==> src/rtl/bdcmotor_channel_gen2.sv <==
`default_nettype none
//============================================================================
// Module : bdcmotor_channel_gen2
// Brief  : Brushed-DC motor channel: filtered quadrature tach counter plus a
//          complementary PWM stage with shadowed duty, current limit, dead time.
// Rev    : 1.0  initial release
//============================================================================
module bdcmotor_channel_gen2 #(
    parameter int CNT_W    = 16,
    parameter int PWM_W    = 8,
    parameter int FILT_LEN = 3,
    parameter int DEADTIME = 4
) (
    input  logic             clk,
    input  logic             reset,
    input  logic             filterce,
    input  logic             freeze,
    input  logic             invphase,
    input  logic             clrcount,
    input  logic [1:0]       tach,
    output logic [CNT_W-1:0] count,
    output logic             overflow,
    input  logic             pwmcntce,
    input  logic             pwmldce,
    input  logic [PWM_W-1:0] wrtdata,
    input  logic             invertpwm,
    input  logic             enablepwm,
    input  logic             run,
    input  logic             currentlimit,
    output logic             climflag,
    output logic [1:0]       pwmout
);

    localparam int                c_DT_W    = (DEADTIME < 1) ? 1 : $clog2(DEADTIME + 1);
    localparam logic [c_DT_W-1:0] c_DT_LOAD = c_DT_W'(DEADTIME);
    localparam logic [1:0]        c_BRAKE   = 2'b10;

    //------------------------------------------------------------------------
    // Tach input conditioning
    //------------------------------------------------------------------------
    logic [1:0] r_sync1;
    logic [1:0] r_sync2;
    logic [1:0] w_filt;
    logic [1:0] r_filt_d;

    always_ff @(posedge clk) begin
        if (reset) begin
            r_sync1 <= 2'b00;
            r_sync2 <= 2'b00;
        end else begin
            r_sync1 <= tach;
            r_sync2 <= r_sync1;
        end
    end

    // Each phase only moves once FILT_LEN consecutive samples agree.
    for (genvar gi = 0; gi < 2; gi++) begin : g_filt
        logic [FILT_LEN-1:0] r_shift;
        logic                r_bit;

        always_ff @(posedge clk) begin
            if (reset) begin
                r_shift <= '0;
                r_bit   <= 1'b0;
            end else begin
                if (filterce) begin
                    r_shift <= {r_shift[FILT_LEN-2:0], r_sync2[gi]};
                end
                if (&r_shift) begin
                    r_bit <= 1'b1;
                end else if (~|r_shift) begin
                    r_bit <= 1'b0;
                end
            end
        end

        assign w_filt[gi] = r_bit;
    end

    always_ff @(posedge clk) begin
        if (reset) begin
            r_filt_d <= 2'b00;
        end else begin
            r_filt_d <= w_filt;
        end
    end

    // Position along the 00->01->11->10 cycle; difference 1 = forward, 3 = reverse.
    function automatic logic [1:0] f_pos(input logic [1:0] g);
        logic [1:0] p;
        p = 2'd0;
        case (g)
            2'b00:   p = 2'd0;
            2'b01:   p = 2'd1;
            2'b11:   p = 2'd2;
            default: p = 2'd3;
        endcase
        return p;
    endfunction

    logic [1:0] w_diff;
    logic       w_fwd;
    logic       w_rev;
    logic       w_inc;
    logic       w_dec;

    assign w_diff = f_pos(w_filt) - f_pos(r_filt_d);
    assign w_fwd  = (w_diff == 2'd1);
    assign w_rev  = (w_diff == 2'd3);
    assign w_inc  = invphase ? w_rev : w_fwd;
    assign w_dec  = invphase ? w_fwd : w_rev;

    //------------------------------------------------------------------------
    // Tach counter and bus snapshot
    //------------------------------------------------------------------------
    logic [CNT_W-1:0] r_counter;
    logic [CNT_W-1:0] r_count;
    logic             r_ovf;

    always_ff @(posedge clk) begin
        if (reset || clrcount) begin
            r_counter <= '0;
            r_ovf     <= 1'b0;
        end else if (w_inc) begin
            r_counter <= r_counter + 1'b1;
            if (&r_counter) begin
                r_ovf <= 1'b1;
            end
        end else if (w_dec) begin
            r_counter <= r_counter - 1'b1;
            if (~|r_counter) begin
                r_ovf <= 1'b1;
            end
        end
    end

    always_ff @(posedge clk) begin
        if (reset) begin
            r_count <= '0;
        end else if (!freeze) begin
            r_count <= r_counter;
        end
    end

    assign count    = r_count;
    assign overflow = r_ovf;

    //------------------------------------------------------------------------
    // PWM timebase, duty shadow and current limit
    //------------------------------------------------------------------------
    logic [PWM_W-1:0] r_pwmcnt;
    logic [PWM_W-1:0] r_shadow;
    logic [PWM_W-1:0] r_active;
    logic             r_clim;
    logic             w_wrap;

    assign w_wrap = pwmcntce && (&r_pwmcnt);

    always_ff @(posedge clk) begin
        if (reset) begin
            r_pwmcnt <= '0;
            r_shadow <= '0;
            r_active <= '0;
            r_clim   <= 1'b0;
        end else begin
            if (pwmcntce) begin
                r_pwmcnt <= r_pwmcnt + 1'b1;
            end
            if (pwmldce) begin
                r_shadow <= wrtdata;
            end
            // A write landing on the period boundary bypasses the shadow.
            if (w_wrap) begin
                r_active <= pwmldce ? wrtdata : r_shadow;
            end
            if (currentlimit) begin
                r_clim <= 1'b1;
            end else if (w_wrap) begin
                r_clim <= 1'b0;
            end
        end
    end

    assign climflag = r_clim;

    //------------------------------------------------------------------------
    // Dead-time insertion and output mode
    //------------------------------------------------------------------------
    logic              w_drive;
    logic [1:0]        w_req;
    logic [1:0]        r_req;
    logic [c_DT_W-1:0] r_dt;
    logic [c_DT_W-1:0] w_dt_cur;
    logic              w_on;
    logic [1:0]        w_mode;
    logic [1:0]        r_pwmout;

    assign w_drive = (r_pwmcnt < r_active) && !r_clim;
    assign w_req   = run ? {~w_drive, w_drive} : c_BRAKE;

    // The cycle of a request change already counts as the first dead cycle.
    assign w_dt_cur = (w_req != r_req) ? c_DT_LOAD : r_dt;
    assign w_on     = (w_dt_cur == '0);

    always_ff @(posedge clk) begin
        if (reset) begin
            r_req <= c_BRAKE;
            r_dt  <= c_DT_LOAD;
        end else begin
            r_req <= w_req;
            r_dt  <= w_on ? '0 : (w_dt_cur - 1'b1);
        end
    end

    always_comb begin
        w_mode = 2'b00;
        if (enablepwm && w_on) begin
            w_mode = w_req;
        end
    end

    always_ff @(posedge clk) begin
        if (reset) begin
            r_pwmout <= {2{invertpwm}};
        end else begin
            r_pwmout <= w_mode ^ {2{invertpwm}};
        end
    end

    assign pwmout = r_pwmout;

endmodule
`default_nettype wire

==> config.mk <==
export PLATFORM = asap7
export DESIGN_NAME = bdcmotor_channel_gen2
export DESIGN_NICKNAME = d
export VERILOG_FILES = /design/src/rtl/bdcmotor_channel_gen2.sv
export SDC_FILE = /design/constraint.sdc
export NUM_CORES = 1
export LEC_CHECK = 0
export ABC_AREA = 0
export BUFFER_PORTS_ARGS = -buffer_cell BUFx4_ASAP7_75t_R
export CORE_MARGIN = 1
export CORE_UTILIZATION = 45
export CORNER = TC
export CTS_CLUSTER_DIAMETER = 10
export DETAILED_ROUTE_END_ITERATION = 16
export PLACE_DENSITY = 0.65
export RECOVER_POWER = 25
export SYNTH_ARGS = -nofsm -noshare
export SYNTH_HDL_FRONTEND = slang
export SYNTH_SLANG_ARGS = --single-unit
==> constraint.sdc <==
# times in ps, capacitances in fF
create_clock -name clk -period 1370 [get_ports clk]
set_clock_uncertainty 5 [all_clocks]
set_input_delay 0 -clock clk [delete_from_list [all_inputs] [get_ports clk]]
set_output_delay 0 -clock clk [all_outputs]
set_load 5 [all_outputs]
Word-level counts from Yosys, hierarchy flattened
Cells that the tools add are included.
Widths: inputs -> output; s select.
- $lt $le $gt $ge: 1
- equality and inequality tests: 11
- mux-type cells: 22
- reduce and logical (&&, ||, !) cells: 19
- add/sub/neg operators: 5
- bitwise logic cells: 2
- operator list (cell ; number):
    $mux 16 ; 2
    $add 16x1->16 const B ; 1
    $reduce_and 16->1 ; 1
    $reduce_or 16->1 ; 1
    $sub 16x1->16 const B ; 1
    $mux 1 ; 12
    $pmux 2 s3 ; 2
    $reduce_and 3->1 ; 3
    $add 8x1->8 const B ; 1
    $lt 8x8->1 ; 1
    $mux 8 ; 1
    $reduce_and 8->1 ; 1
    $eq 2x1->1 const B ; 3
    $eq 2x2->1 const B ; 3
    $mux 2 ; 3
    $mux 3 ; 2
    $ne 2x2->1 const B ; 3
    $reduce_or 3->1 ; 2
    $logic_not 2->1 ; 2
    $reduce_bool 2->1 ; 2
    $logic_and 1x1->1 ; 3
    $logic_not 3->1 ; 1
    $sub 3x1->3 const B ; 1
    $ne 2x1->1 const B ; 1
    7 further kinds ; 7
- output and inout port bits: 20
- logic and storage cells: 78
- bits in registers: 79
- input bits: 22

Longest topological paths before layout
Gate-level depths: netlist of run 1.
- depth in word-level cells: 11
- depth in mapped cells: 16
- depth with buffers taken out: 15

Worst setup path before layout of run 1
OpenSTA, ideal clock, no wires.
- path type: flip-flop to flip-flop
- start point: reg g_filt[0].r_bit
- end point: reg r_counter[13]
- cell stages (with the launch flop): 16
- required time: 1344.4 ps
- period minus slack after synthesis: 539.5 ps
- slack: 830.5 ps
- library setup time: 20.6 ps
- data arrival time: 513.9 ps
- buffers on the path: 0
- cells stage by stage: DFFHQNx1 -> XNOR2x1 -> OR3x2 -> NAND2x2 -> INVx2 -> FAx1 -> INVx1 -> FAx1 -> OR4x1 -> AND4x2 -> OA33x2 -> OA21x2 -> NOR2x1 -> AO21x1 -> OR4x1 -> NAND2x1
- word-level cells in the longest chain between the ends: 6
- elaborated cells between the ends (all ways): 11
- those cells by class: 1 x add/sub; 4 x eq/ne; 4 x mux; 2 x reduce/logical
- RTL lines (what ; line ; text):
    start: declaration ; 59 ; logic r_bit;
    start signal: assignment ; 64 ; r_bit <= 1'b0;
    start signal: assignment ; 70 ; r_bit <= 1'b1;
    start signal: assignment ; 72 ; r_bit <= 1'b0;
    $eq 2x2->1 (tied with other cells) ; 92 ; case (g)
    $pmux 2 s3 * ; 92 ;
    $sub 2x2->2 * ; 107 ; assign w_diff = f_pos(w_filt) - f_pos(r_filt_d);
    $eq 2x1->1 or $eq 2x2->1 (tied branches) ; 108, 109 ;
    $mux 1, on equally long branches ; 110, 111 ;
    $mux 16 or $reduce_bool 2->1 (tied branches) ; - ;
    end signal: assignment ; 125 ; r_counter <= r_counter + 1'b1;
    end signal: assignment ; 130 ; r_counter <= r_counter - 1'b1;
    end: declaration ; 116 ; logic [CNT_W-1:0] r_counter;
Mark *: on every way between the ends. The rest lies on a longest branch, timed or not.
A chain may end at the register's enable or synchronous reset.

Worst setup path in the final report of run 1
- start point: reg g_filt[1].r_bit
- end point: reg r_counter[13]
- word-level cells in the longest chain between the ends: 6
- elaborated cells between the ends (all ways): 11
- those cells by class: 1 x add/sub; 4 x eq/ne; 4 x mux; 2 x reduce/logical
- RTL lines (what ; line):
    start: declaration ; 59
    start signal: assignment ; 64
    start signal: assignment ; 70
    start signal: assignment ; 72
    $eq 2x2->1 (tied with other cells) ; 92
    $pmux 2 s3 * ; 92
    $sub 2x2->2 * ; 107
    $eq 2x1->1 or $eq 2x2->1 (tied branches) ; 108, 109
    $mux 1, on equally long branches ; 110, 111
    $mux 16 or $reduce_bool 2->1 (tied branches) ; -
Marked as above.

==> run metrics, run 1 <==
total CTS buffers=9; TritonRoute pass-1 iters=4; Clock Sinks=79; DP Cell Count=580; largest cells by area after synthesis=DFFHQNx1 37%, INVx1 5.4%, NAND2x1 4.9%, OA211x2 4.7%, XNOR2x2 4.1%; setup TNS=0 ps; clock latency on the worst-skew pair=66 ps; worst path bufs/invs=4; Hold Path Cell Cnt=5; CP max FO=12; r2r worst-path depth=17; most frequent cells in the layout=79 x DFFHQNx1, 76 x INVx1, 62 x BUFx2, 49 x BUFx4, 35 x NAND2x1; final cell count without fillers=657; reg2reg setup slack=732 ps; Slew HR=35.0%; crit share post-route=46.5%; Inserted Diodes=0; Layout area overhead=17.0%; reg2reg end=r_counter[13]$_SDFFE_PP0P_; CP Cell Sequence=XOR2x1 -> OR3x2 -> NAND2x2 -> INVx2 -> FAx1 -> INVx1 -> FAx1 -> OR4x1 -> AND4x2 -> OA33x2 -> OA21x2 -> NOR2x1 -> AO21x1 -> OR4x1 -> BUFx2 -> NAND2x1 -> BUFx2; fin crit period=638 ps; synthesized flop and latch total=79; Post-Syn Instances=482; Worst Tran Pin Value=208 ps; Final ANT Viol Nets=0; commonest non-fill, non-tap cell in the layout=DFFHQNx1; family with the most delay on the worst path=simple AND/OR/NAND/NOR gates; vias in the first global route=~4100; status=completed; first-pass GRT wire length=1.87 mm; fmax=1570 MHz; gr usage total=under 10%; slowest CP cell=DFFHQNx1; Initial Util=45.8%; total grt overflow=0; CP required=1422 ps; maximum vdd drop=789 µV; library cells used by synthesis=45; Via density=6.69; Synth Flop Type=DFFHQNx1; final slew viol count=0; cell area power density=2060 mW/mm²; gpl congestion=between 0.5 and 0.6; Final #Nets=590; Final Hold Fails=0; die area=189 µm²; post-synth top area share=37.2%; largest net degree at the start of global routing=36; post-DP HPWL=756 µm; 1st-iter DRT viols=101; Syn Area/Cell=roughly 0.13 µm²; min-delay src=currentlimit; Core Util, Final=53.5%; htree depth=3; Critical Path End Type=flip-flop; Reg-to-Reg Start=g_filt[1].r_bit$_SDFFE_PP0P_; final worst slack=about 730 ps; RSZ-0062 raised after global routing=no; row count=43; yosys warns=1; clk slew on worst S/H paths=28 ps; pre-CTS setup slack=766 ps; Post-Syn Nets=between 500 and 600; synthesized area=just over 60 µm²; Routed wire per std cell=roughly 1.7 µm; Post-Route WL=1.12 mm; register area share after synthesis=37.2%; Max Root-Sink Buffers=2; ys async rst share=0%; final setup violation count=0; CTS tree=built; Top Ports=42; fill count=673; total core area=135 µm²; Hold Crit Endpoint=climflag$_SDFFE_PP0P_; post-CTS setup repair buffer count=0; slowest cell delay on critical path=84 ps; P_leak=70.7 nW; Worst EP arrival=690 ps; Worst Setup Path Type=reg2reg; Die Height=between 10 and 15 µm; Root Driver=BUFx4; fraction of layout cells with a size suffix above 1=39.8%; max cap viols=0; Synth area leader=DFFHQNx1; DR DRC count=0; Die Width=13.7 µm; Critical Path Source Type=flip-flop; Worst Hold Class=in2reg; via count=4395; IO Port Bufs=41
logic make-up after synthesis:
| kind of cell | count (synthesis) | share of synthesized area [%] |
|---|---|---|
| AND/OR/NAND/NOR | 158 | 23.7 |
| AO/OA/AOI/OAI | 107 | 20.4 |
| buffers and inverters | 106 | 10.3 |
| flip-flops | 79 | 37.2 |
| XOR/XNOR | 28 | 7.38 |
| adder cells (fa/ha/maj) | 4 | 1.08 |
worst min-delay path, stage by stage:
cell and delay (ps):
BUFx2 15, BUFx4 24, BUFx2 18, AO21x1 17, AND2x2 18
sequential cells by signal (all words and copies together) (netlist names), 2 cells and up:
signal          count
r_req               2
r_dt                3
r_sync1             2
r_pwmcnt            8
pwmout              2
r_shadow            8
r_active            8
g_filt.r_bit        2
g_filt.r_shift      6
count              16
r_sync2             2
r_counter          16
r_filt_d            2
where the power goes:
group,switching (mW),internal [mW],total (mW),leakage (nW)
registers,0.00190,0.0704,0.0723,17.6
logic,0.00933,0.0108,0.0202,49.9
clock network,0.0272,0.0298,0.0570,3.26
final cells by class:
cell class	count	area [µm²]	share of cell area [%]
Clock buffer	12	1.91	2.63
Clock inverter	4	0.467	0.643
Inverter	77	3.38	4.67
Multi-Input combinational cell	297	32.6	45.0
Sequential cell	79	23.0	31.8
Tap cell	86	2.51	3.46
Timing Repair Buffer	102	8.60	11.9
synth_stat cells, types with 13 or more instances:
| master | instances |
|---|---|
| DFFHQNx1 | 79 |
| INVx1 | 76 |
| NAND2x1 | 35 |
| AO21x1 | 26 |
| OA211x2 | 25 |
| OR3x1 | 23 |
| AND2x2 | 19 |
| AND3x1 | 16 |
| BUFx2 | 16 |
| XNOR2x2 | 16 |
| AND4x1 | 14 |
| OAI21x1 | 14 |
| OR4x1 | 13 |
per-stage QoR:
stage	total power [mW]	area, µm²	hold slack (ps)
3_5_place_dp	0.0924	65.7	26.1
6_report	0.149	72.5	4.03
2_1_floorplan	0.0883	62.0	1.05
4_1_cts	0.150	72.4	0.845
3_3_place_gp	0.0922	65.7	26.1
5_1_grt	0.153	72.5	0.772
routing by layer:
metal / GRT usage (%) / wire [µm] / vias up / share of wire, %
M3: 13.8 / 522 / 237 / 47
M5: 2.37 / 33 / 0 / 2.9
M4: 2.68 / 97 / 42 / 8.7
M1: - / - / 1781 / -
M2: 17.6 / 466 / 2335 / 42
M6: 0 / 0 / 0 / 0
M7: 0 / 0 / - / 0
worst max path at each step:
stage                            startpoint                          to  slack [ps]  cells past startpoint
6_report       g_filt[1].r_bit$_SDFFE_PP0P_  r_counter[13]$_SDFFE_PP0P_         732                     17
5_1_grt        g_filt[1].r_bit$_SDFFE_PP0P_  r_counter[13]$_SDFFE_PP0P_         705                     17
3_5_place_dp   g_filt[1].r_bit$_SDFFE_PP0P_  r_counter[13]$_SDFFE_PP0P_         766                     15
4_1_cts        g_filt[1].r_bit$_SDFFE_PP0P_  r_counter[13]$_SDFFE_PP0P_         736                     17
2_1_floorplan  g_filt[0].r_bit$_SDFFE_PP0P_  r_counter[13]$_SDFFE_PP0P_         830                     15
3_3_place_gp   g_filt[1].r_bit$_SDFFE_PP0P_  r_counter[13]$_SDFFE_PP0P_         776                     15
timing repair:
item	in CTS	in global routing
hold endpoints to repair	58	2
resized for setup	0	0
hold buffers	59	2
Note: power is estimated with default switching activity, not from simulation.
==> run 2: changes to the inputs <==
--- a/config.mk
+++ b/config.mk
@@ -5,7 +5,7 @@
 export SDC_FILE = /design/constraint.sdc
 export NUM_CORES = 1
 export LEC_CHECK = 0
-export ABC_AREA = 0
+export ABC_AREA = 1
 export BUFFER_PORTS_ARGS = -buffer_cell BUFx4_ASAP7_75t_R
 export CORE_MARGIN = 1
 export CORE_UTILIZATION = 45
==> constraint.sdc (replaced) <==
# times in ps, capacitances in fF
create_clock -name clk -period 590 [get_ports clk]
set_clock_uncertainty 5 [all_clocks]
set_input_delay 0 -clock clk [delete_from_list [all_inputs] [get_ports clk]]
set_output_delay 0 -clock clk [all_outputs]
set_load 5 [all_outputs]
==> run 2 against run 1 <==
Net effect:
- clock power is 98% higher
- first-iteration DRC count fell by 25%
- critical path depth shrank 3
- global-route usage increased by 0.22 points
- setup slack worse by 640 ps
- synthesized cell count increased by 11%
- critical endpoint is now r_counter[7]$_SDFFE_PP0P_
- critical path type unchanged
- hold slack better by 2.1 ps
- combinational power grew 150%
- sequential share of layout area decreased by 1.5 points
- largest cell class unchanged
- utilization fell by 0.10 points
- cell area up 5.0%
- non-clock buffer count is 7 lower
==> run metrics, run 2 <==
status=completed (unchanged); CP max FO=19 (was 12); cell area power density=4330 mW/mm² (was 2060 mW/mm²); Die Width=14.1 µm (was 13.7 µm); final cell count without fillers=707 (was 657); most common cell in the netlist=INVx1 (was DFFHQNx1); vias in the first global route=4255 (was 4101); Routed wire per std cell=1.67 µm (was 1.70 µm); r2r worst-path depth=14 (was 17); DP Cell Count=640 (was 580); max cap viols=0 (unchanged); worst path bufs/invs=2 (was 4); Post-Route WL=1.18 mm (was 1.12 mm); Finished Cell Area=76.1 µm² (was 72.5 µm²); family with the most delay on the worst path=simple AND/OR/NAND/NOR gates (unchanged); register area share after synthesis=35.2% (was 37.2%); WL M4=67 µm (was 97 µm); main combinational cell family by area after synthesis=simple AND/OR/NAND/NOR gates (unchanged); Synth Flop Type=DFFHQNx1 (unchanged); synthesized flop and latch total=79 (unchanged); ys async rst share=0% (unchanged); Slew HR=33.1% (was 35.0%); library cells used by synthesis=31 (was 45); final setup violation count=0 (unchanged); Initial Util=45.9% (was 45.8%); CTS tree=built (unchanged); simple-gate portion of the synthesized area=24.8% (was 23.7%); final slew viol count=0 (unchanged); multi-input logic area=36.1 µm² (was 32.6 µm²); CP required=646 ps (was 1422 ps); yosys warns=1 (unchanged); Worst Tran Pin Value=214 ps (was 208 ps); TritonRoute pass-1 iters=2 (was 4); total core area=142 µm² (was 135 µm²); Adder-Cell Fraction of Synth Area=1.23% (was 1.08%); Die Height=14.1 µm (was 13.7 µm); gpl congestion=0.542 (was 0.554); Critical Path End Type=flip-flop (unchanged); critical path depth=14 (was 17); XOR/XNOR Fraction of Synth Area=6.95% (was 7.38%); most frequent cells in the layout=91 x INVx1, 79 x DFFHQNx1, 64 x NAND2x1, 53 x NOR2x1, 52 x BUFx2 (was 79 x DFFHQNx1, 76 x INVx1, 62 x BUFx2, 49 x BUFx4, 35 x NAND2x1); Post-Syn Instances=535 (was 482); largest net degree at the start of global routing=37 (was 36); Worst Setup Path Type=reg2reg (unchanged); gr usage total=7.66% (was 7.44%); total grt overflow=0 (unchanged); fmax=2030 MHz (was 1570 MHz); 1st-iter DRT viols=76 (was 101); Compound-Gate Fraction of Synth Area=22.2% (was 20.4%); FF+latch area=23.0 µm² (unchanged); Worst EP arrival=549 ps (was 690 ps); setup TNS=0 ps (unchanged); maximum vdd drop=1390 µV (was 789 µV); Hold Path Cell Cnt=5 (unchanged); M2 wire length=507 µm (was 466 µm); RSZ-0062 raised after global routing=no (unchanged); CTS resizes=0 (unchanged); commonest non-fill, non-tap cell in the layout=INVx1 (was DFFHQNx1); Top Ports=42 (unchanged); Inserted Diodes=0 (unchanged); fin crit period=493 ps (was 638 ps); Max Root-Sink Buffers=2 (unchanged); M3 WL post-DR=572 µm (was 522 µm); post-synth top area share=35.2% (was 37.2%); slowest CP cell=DFFHQNx1 (unchanged); synthesized area=65.4 µm² (was 62.0 µm²); slowest cell delay on critical path=88 ps (was 84 ps); die area=198 µm² (was 189 µm²); Syn Area/Cell=0.122 µm² (was 0.129 µm²); clk slew on worst S/H paths=26 ps (was 28 ps); htree depth=3 (unchanged); Root Driver=BUFx4 (unchanged); crit share post-route=83.6% (was 46.5%); Critical Path Source Type=flip-flop (unchanged); Final ANT Viol Nets=0 (unchanged); Via density=6.36 (was 6.69); fill count=774 (was 673); post-CTS setup repair buffer count=0 (unchanged); total power=0.330 mW (was 0.149 mW); Final #Nets=639 (was 590); largest cells by area after synthesis=DFFHQNx1 35%, NAND2x1 8.6%, NOR2x1 7.1%, AOI21x1 6.2%, INVx1 6.1% (was DFFHQNx1 37%, INVx1 5.4%, NAND2x1 4.9%, OA211x2 4.7%, XNOR2x2 4.1%); row count=44 (was 43); Layout area overhead=16.4% (was 17.0%); Post-synth top cells=91 x INVx1, 79 x DFFHQNx1, 64 x NAND2x1 (was 79 x DFFHQNx1, 76 x INVx1, 35 x NAND2x1); DR DRC count=0 (unchanged); pre-CTS setup slack=102 ps (was 766 ps); CP Cell Sequence=XOR2x1 -> AND2x2 -> NOR2x2 -> NAND2x2 -> BUFx3 -> FAx1 -> INVx1 -> OAI21x1 -> NOR2x1 -> NAND2x1 -> NAND2x1 -> XNOR2x2 -> NAND2x1 -> AOI21x1 (was XOR2x1 -> OR3x2 -> NAND2x2 -> INVx2 -> FAx1 -> INVx1 -> FAx1 -> OR4x1 -> AND4x2 -> OA33x2 -> OA21x2 -> NOR2x1 -> AO21x1 -> OR4x1 -> BUFx2 -> NAND2x1 -> BUFx2); via count=4494 (was 4395); total CTS buffers=9 (unchanged); P_leak=73.6 nW (was 70.7 nW); Post-Syn Nets=559 (was 506); IO Port Bufs=41 (unchanged); post-detailed-placement cell area=70.2 µm² (was 65.7 µm²); most frequent CP cell=NAND2x1; post-DP HPWL=852 µm (was 756 µm); Final Hold Fails=0 (unchanged); final worst slack=96.9 ps (was 732 ps); first-pass GRT wire length=1.94 mm (was 1.87 mm); fraction of layout cells with a size suffix above 1=36.3% (was 39.8%); Worst Hold Class=in2reg (unchanged); clock latency on the worst-skew pair=66 ps (about the same); Clock Sinks=79 (unchanged); Synth area leader=DFFHQNx1 (unchanged)
[run 2: layout make-up]
class | count | area share, %
clock buffer | 11 | 1.93
clock inverter | 4 | 0.824
inverter | 94 | 5.46
tap | 88 | 3.37
sequential | 79 | 30.3
timing repair buffer | 95 | 10.7
multi-input combinational | 336 | 47.4
[run 2: worst paths after layout]
kind              slack (ps)                         start                        end
hold reg to reg           44         r_sync1[1]$_SDFF_PP0_      r_sync2[1]$_SDFF_PP0_
setup / recovery          97  g_filt[1].r_bit$_SDFFE_PP0P_  r_counter[7]$_SDFFE_PP0P_
hold / removal             6                       tach[1]      r_sync1[1]$_SDFF_PP0_
setup reg to reg          97  g_filt[1].r_bit$_SDFFE_PP0P_  r_counter[7]$_SDFFE_PP0P_
[run 2: timing repair]
action | 4_1_cts | 5_1_grt
endpoints found under the hold margin | 65 | 1
setup endpoints to repair | 0 | 0
hold buffers | 51 | 1
[run 2: power breakdown]
part | internal (mW) | switching (mW)
logic | 0.0244 | 0.0252
clock network | 0.0519 | 0.0612
registers | 0.164 | 0.00336
[run 2: tightest hold or removal path: cells and delay by family]
family | cells | cell delay (ps)
buf+inv | 4 | 74
simple gates | 1 | 18
[run 2: per-layer routing]
metal  GRT usage, %  vias to the layer above  share of wire (%)
M5             2.77                        0                2.6
M7                0                        -                  0
M4             2.06                       29                5.7
M1                -                     1854                  -
M3             15.7                      147                 49
M2             16.8                     2464                 43
M6                0                        0                  0
[run 2: per-stage QoR]
| step | utilization [%] | hold WS (ps) |
|---|---|---|
| after global placement | 49.3 | 26.8 |
| after floorplan | - | 2.03 |
| after detailed placement | 49.3 | 26.9 |
| after global routing | 53.4 | 2.27 |
| after CTS | 53.4 | 0.510 |
| final | 53.4 | 6.09 |
[run 2: cell families (layout without fill, tap and decap cells)]
kind of cell,after synthesis,after routing
DFF,79,79
buffers and inverters,120,204
and+or+nand+nor,174,174
xor gates and xnor gates,28,28
AOI/OAI and AO/OA,129,129
adders and majority gates,5,5
==> run 3: changes to the inputs <==
--- a/config.mk
+++ b/config.mk
@@ -12,7 +12,7 @@
 export CORNER = TC
 export CTS_CLUSTER_DIAMETER = 10
 export DETAILED_ROUTE_END_ITERATION = 16
-export PLACE_DENSITY = 0.65
+export PLACE_DENSITY = 0.67
 export RECOVER_POWER = 25
 export SYNTH_ARGS = -nofsm -noshare
 export SYNTH_HDL_FRONTEND = slang
==> constraint.sdc (replaced) <==
# times in ps, capacitances in fF
create_clock -name clk -period 450 [get_ports clk]
set_clock_uncertainty 5 [all_clocks]
set_input_delay 0 -clock clk [delete_from_list [all_inputs] [get_ports clk]]
set_output_delay 0 -clock clk [all_outputs]
set_load 5 [all_outputs]
==> run 3 against run 2 <==
Net effect:
- fmax increased by 13%
- critical path depth increased by 1
- non-clock buffer count increased by 5
- sequential share of layout area decreased by 0.12 points
- sequential power increased by 31%
- clock power increased by 35%
- flip-flop and latch count unchanged
- cell area increased by 0.46%
- routed wire length decreased by 0.51%
- global-route usage increased by 0.068 points
- setup slack got worse by 83 ps
- critical endpoint unchanged
- largest cell class unchanged
- largest power group unchanged
- highest routed layer unchanged
==> run metrics, run 3 (synthesis results as in run 2) <==
Layout area overhead=16.9% (was 16.4%); gpl congestion=0.537 (was 0.542); CP required=504 ps (was 646 ps); Die Height=14.1 µm (unchanged); final setup violation count=0 (unchanged); Worst Tran Pin Value=207 ps (was 214 ps); total core area=142 µm² (unchanged); total CTS buffers=9 (unchanged); Int Power=0.318 mW (was 0.240 mW); P_leak=74.7 nW (was 73.6 nW); clk slew on worst S/H paths=29 ps (was 26 ps); Core Util, Final=53.7% (was 53.4%); IO Port Bufs=41 (unchanged); Initial Util=45.9% (unchanged); RSZ-0062 raised after global routing=yes (was no); post-detailed-placement cell area=70.7 µm² (was 70.2 µm²); most frequent cells in the layout=91 x INVx1, 78 x DFFHQNx1, 64 x NAND2x1, 53 x NOR2x1, 52 x BUFx2 (was 91 x INVx1, 79 x DFFHQNx1, 64 x NAND2x1, 53 x NOR2x1, 52 x BUFx2); fin crit period=436 ps (was 493 ps); htree depth=3 (unchanged); max cap viols=0 (unchanged); Post-Route WL=1.17 mm (was 1.18 mm); Inserted Diodes=0 (unchanged); maximum vdd drop=1710 µV (was 1390 µV); total power=0.437 mW (was 0.330 mW); Critical Path End Type=flip-flop (unchanged); Final #Nets=644 (was 639); Die Width=14.1 µm (unchanged); commonest non-fill, non-tap cell in the layout=INVx1 (unchanged); Reg-to-Reg Start=g_filt[0].r_bit$_SDFFE_PP0P_ (was g_filt[1].r_bit$_SDFFE_PP0P_); TritonRoute pass-1 iters=3 (was 2); crit share post-route=97.0% (was 83.6%); Comb pwr share=15.0% (was 15.1%); Hold Crit Endpoint=r_sync1[1]$_SDFF_PP0_ (unchanged); largest net degree at the start of global routing=37 (unchanged); Top Ports=42 (unchanged); via count=4525 (was 4494); Max Root-Sink Buffers=2 (unchanged); cell area power density=5710 mW/mm² (was 4330 mW/mm²); final hold slack=2.14 ps (was 6.09 ps); status=completed (unchanged); Slew HR=35.2% (was 33.1%); DR DRC count=0 (unchanged); clock latency on the worst-skew pair=66 ps (about the same); r2r worst-path depth=15 (was 14); 1st-iter DRT viols=90 (was 76); Final Hold Fails=0 (unchanged); total grt overflow=0 (unchanged); Net Switching=0.118 mW (was 0.0898 mW); min-delay src=tach[1] (unchanged); Net Sw Frac=27.1% (was 27.2%); row count=44 (unchanged); final cell count without fillers=713 (was 707); Worst Setup Path Type=reg2reg (unchanged); reg2reg setup slack=14 ps (was 97 ps); gr usage total=7.73% (was 7.66%); Routed wire per std cell=1.64 µm (was 1.67 µm); Final ANT Viol Nets=0 (unchanged); fmax=2290 MHz (was 2030 MHz); Worst Hold Class=in2reg (unchanged); Hold Path Cell Cnt=5 (unchanged); Clock Sinks=79 (unchanged); Finished Cell Area=76.5 µm² (was 76.1 µm²); CTS tree=built (unchanged); vias in the first global route=4367 (was 4255); reg2reg end=r_counter[7]$_SDFFE_PP0P_ (unchanged); final slew viol count=0 (unchanged); CP max FO=19 (unchanged); die area=198 µm² (unchanged); Root Driver=BUFx4 (unchanged); clock group share of total power=34.9% (was 34.3%); fraction of layout cells with a size suffix above 1=37.1% (was 36.3%); Seq pwr share=50.2% (was 50.7%); first-pass GRT wire length=1.96 mm (was 1.94 mm); Critical Path Source Type=flip-flop (unchanged); Worst EP arrival=490 ps (was 549 ps); DP Cell Count=645 (was 640); fill count=776 (was 774); post-DP HPWL=856 µm (was 852 µm); Via density=6.35 (was 6.36)
run 3: changes by cell type in the layout (fill, tap and decap cells not counted):
cell / previous run / this run
BUFx4f: 1 / 2
INVx6: 0 / 2
INVx3: 0 / 1
CKINVDCx5p33: 1 / 0
BUFx3: 2 / 7
DFFHQNx2: 0 / 1
INVx5: 3 / 1
DFFHQNx1: 79 / 78
run 3: worst max-delay path by stage:
stage	from	end	slack, ps	depth (start not counted)
floorplan	g_filt[1].r_bit$_SDFFE_PP0P_	r_counter[7]$_SDFFE_PP0P_	-12	17
global placement	g_filt[1].r_bit$_SDFFE_PP0P_	r_counter[7]$_SDFFE_PP0P_	21	15
detailed placement	g_filt[1].r_bit$_SDFFE_PP0P_	r_counter[7]$_SDFFE_PP0P_	13	15
CTS	g_filt[1].r_bit$_SDFFE_PP0P_	r_counter[7]$_SDFFE_PP0P_	8	15
global route	g_filt[0].r_bit$_SDFFE_PP0P_	r_counter[7]$_SDFFE_PP0P_	-4	15
finish	g_filt[0].r_bit$_SDFFE_PP0P_	r_counter[7]$_SDFFE_PP0P_	14	15
run 3: metrics by stage:
step	setup slack, ps	setup TNS (ps)
5_1_grt	-3.62	-3.62
4_1_cts	8.13	0
3_5_place_dp	13.4	0
6_report	13.6	0
3_3_place_gp	20.7	0
2_1_floorplan	-12.4	-23.7
run 3: repair_timing:
item                                    in CTS  in global routing
endpoints found under the setup margin       0                  4
setup buffers                                0                  1
hold buffers                                49                  2
endpoints found under the hold margin       64                  2
resized for setup                            0                  1
run 3: final cells by class:
type                            instances  area [µm²]  share of cell area, %
Inverter                               94        4.16                   5.43
Sequential cell                        79        23.1                   30.1
Timing Repair Buffer                  100        8.59                   11.2
Tap cell                               88        2.57                   3.36
Clock buffer                           12        1.59                   2.08
Clock inverter                          4       0.408                  0.534
Multi-Input combinational cell        336        36.1                   47.2
run 3: critical path: stages (launching register included):
cell      delay [ps]
DFFHQNx1          75
XOR2x1            46
NAND2x1           17
AOI21x1           19
NOR2x2            18
NAND2x2           15
BUFx3             42
FAx1              46
INVx1             23
OAI21x1           16
NOR2x1            13
NAND2x1           14
NAND2x1           15
XNOR2x2           37
NAND2x1           12
AOI21x1           12
run 3: routing by layer:
metal / vias to the layer above / wire length (µm) / global-route usage, %
M1: 1867 / - / -
M2: 2456 / 480 / 17.1
M3: 174 / 577 / 15.9
M4: 28 / 82 / 2.00
M5: 0 / 31 / 2.56
M6: 0 / 0 / 0
M7: - / 0 / 0
run 3: power groups by stage:
stage | clock network [mW] | logic [mW] | registers [mW]
global placement | 0 | 0.0570 | 0.228
CTS | 0.154 | 0.0651 | 0.219
detailed placement | 0 | 0.0575 | 0.228
finish | 0.152 | 0.0653 | 0.219
floorplan | 0 | 0.0458 | 0.227
global route | 0.160 | 0.0686 | 0.219
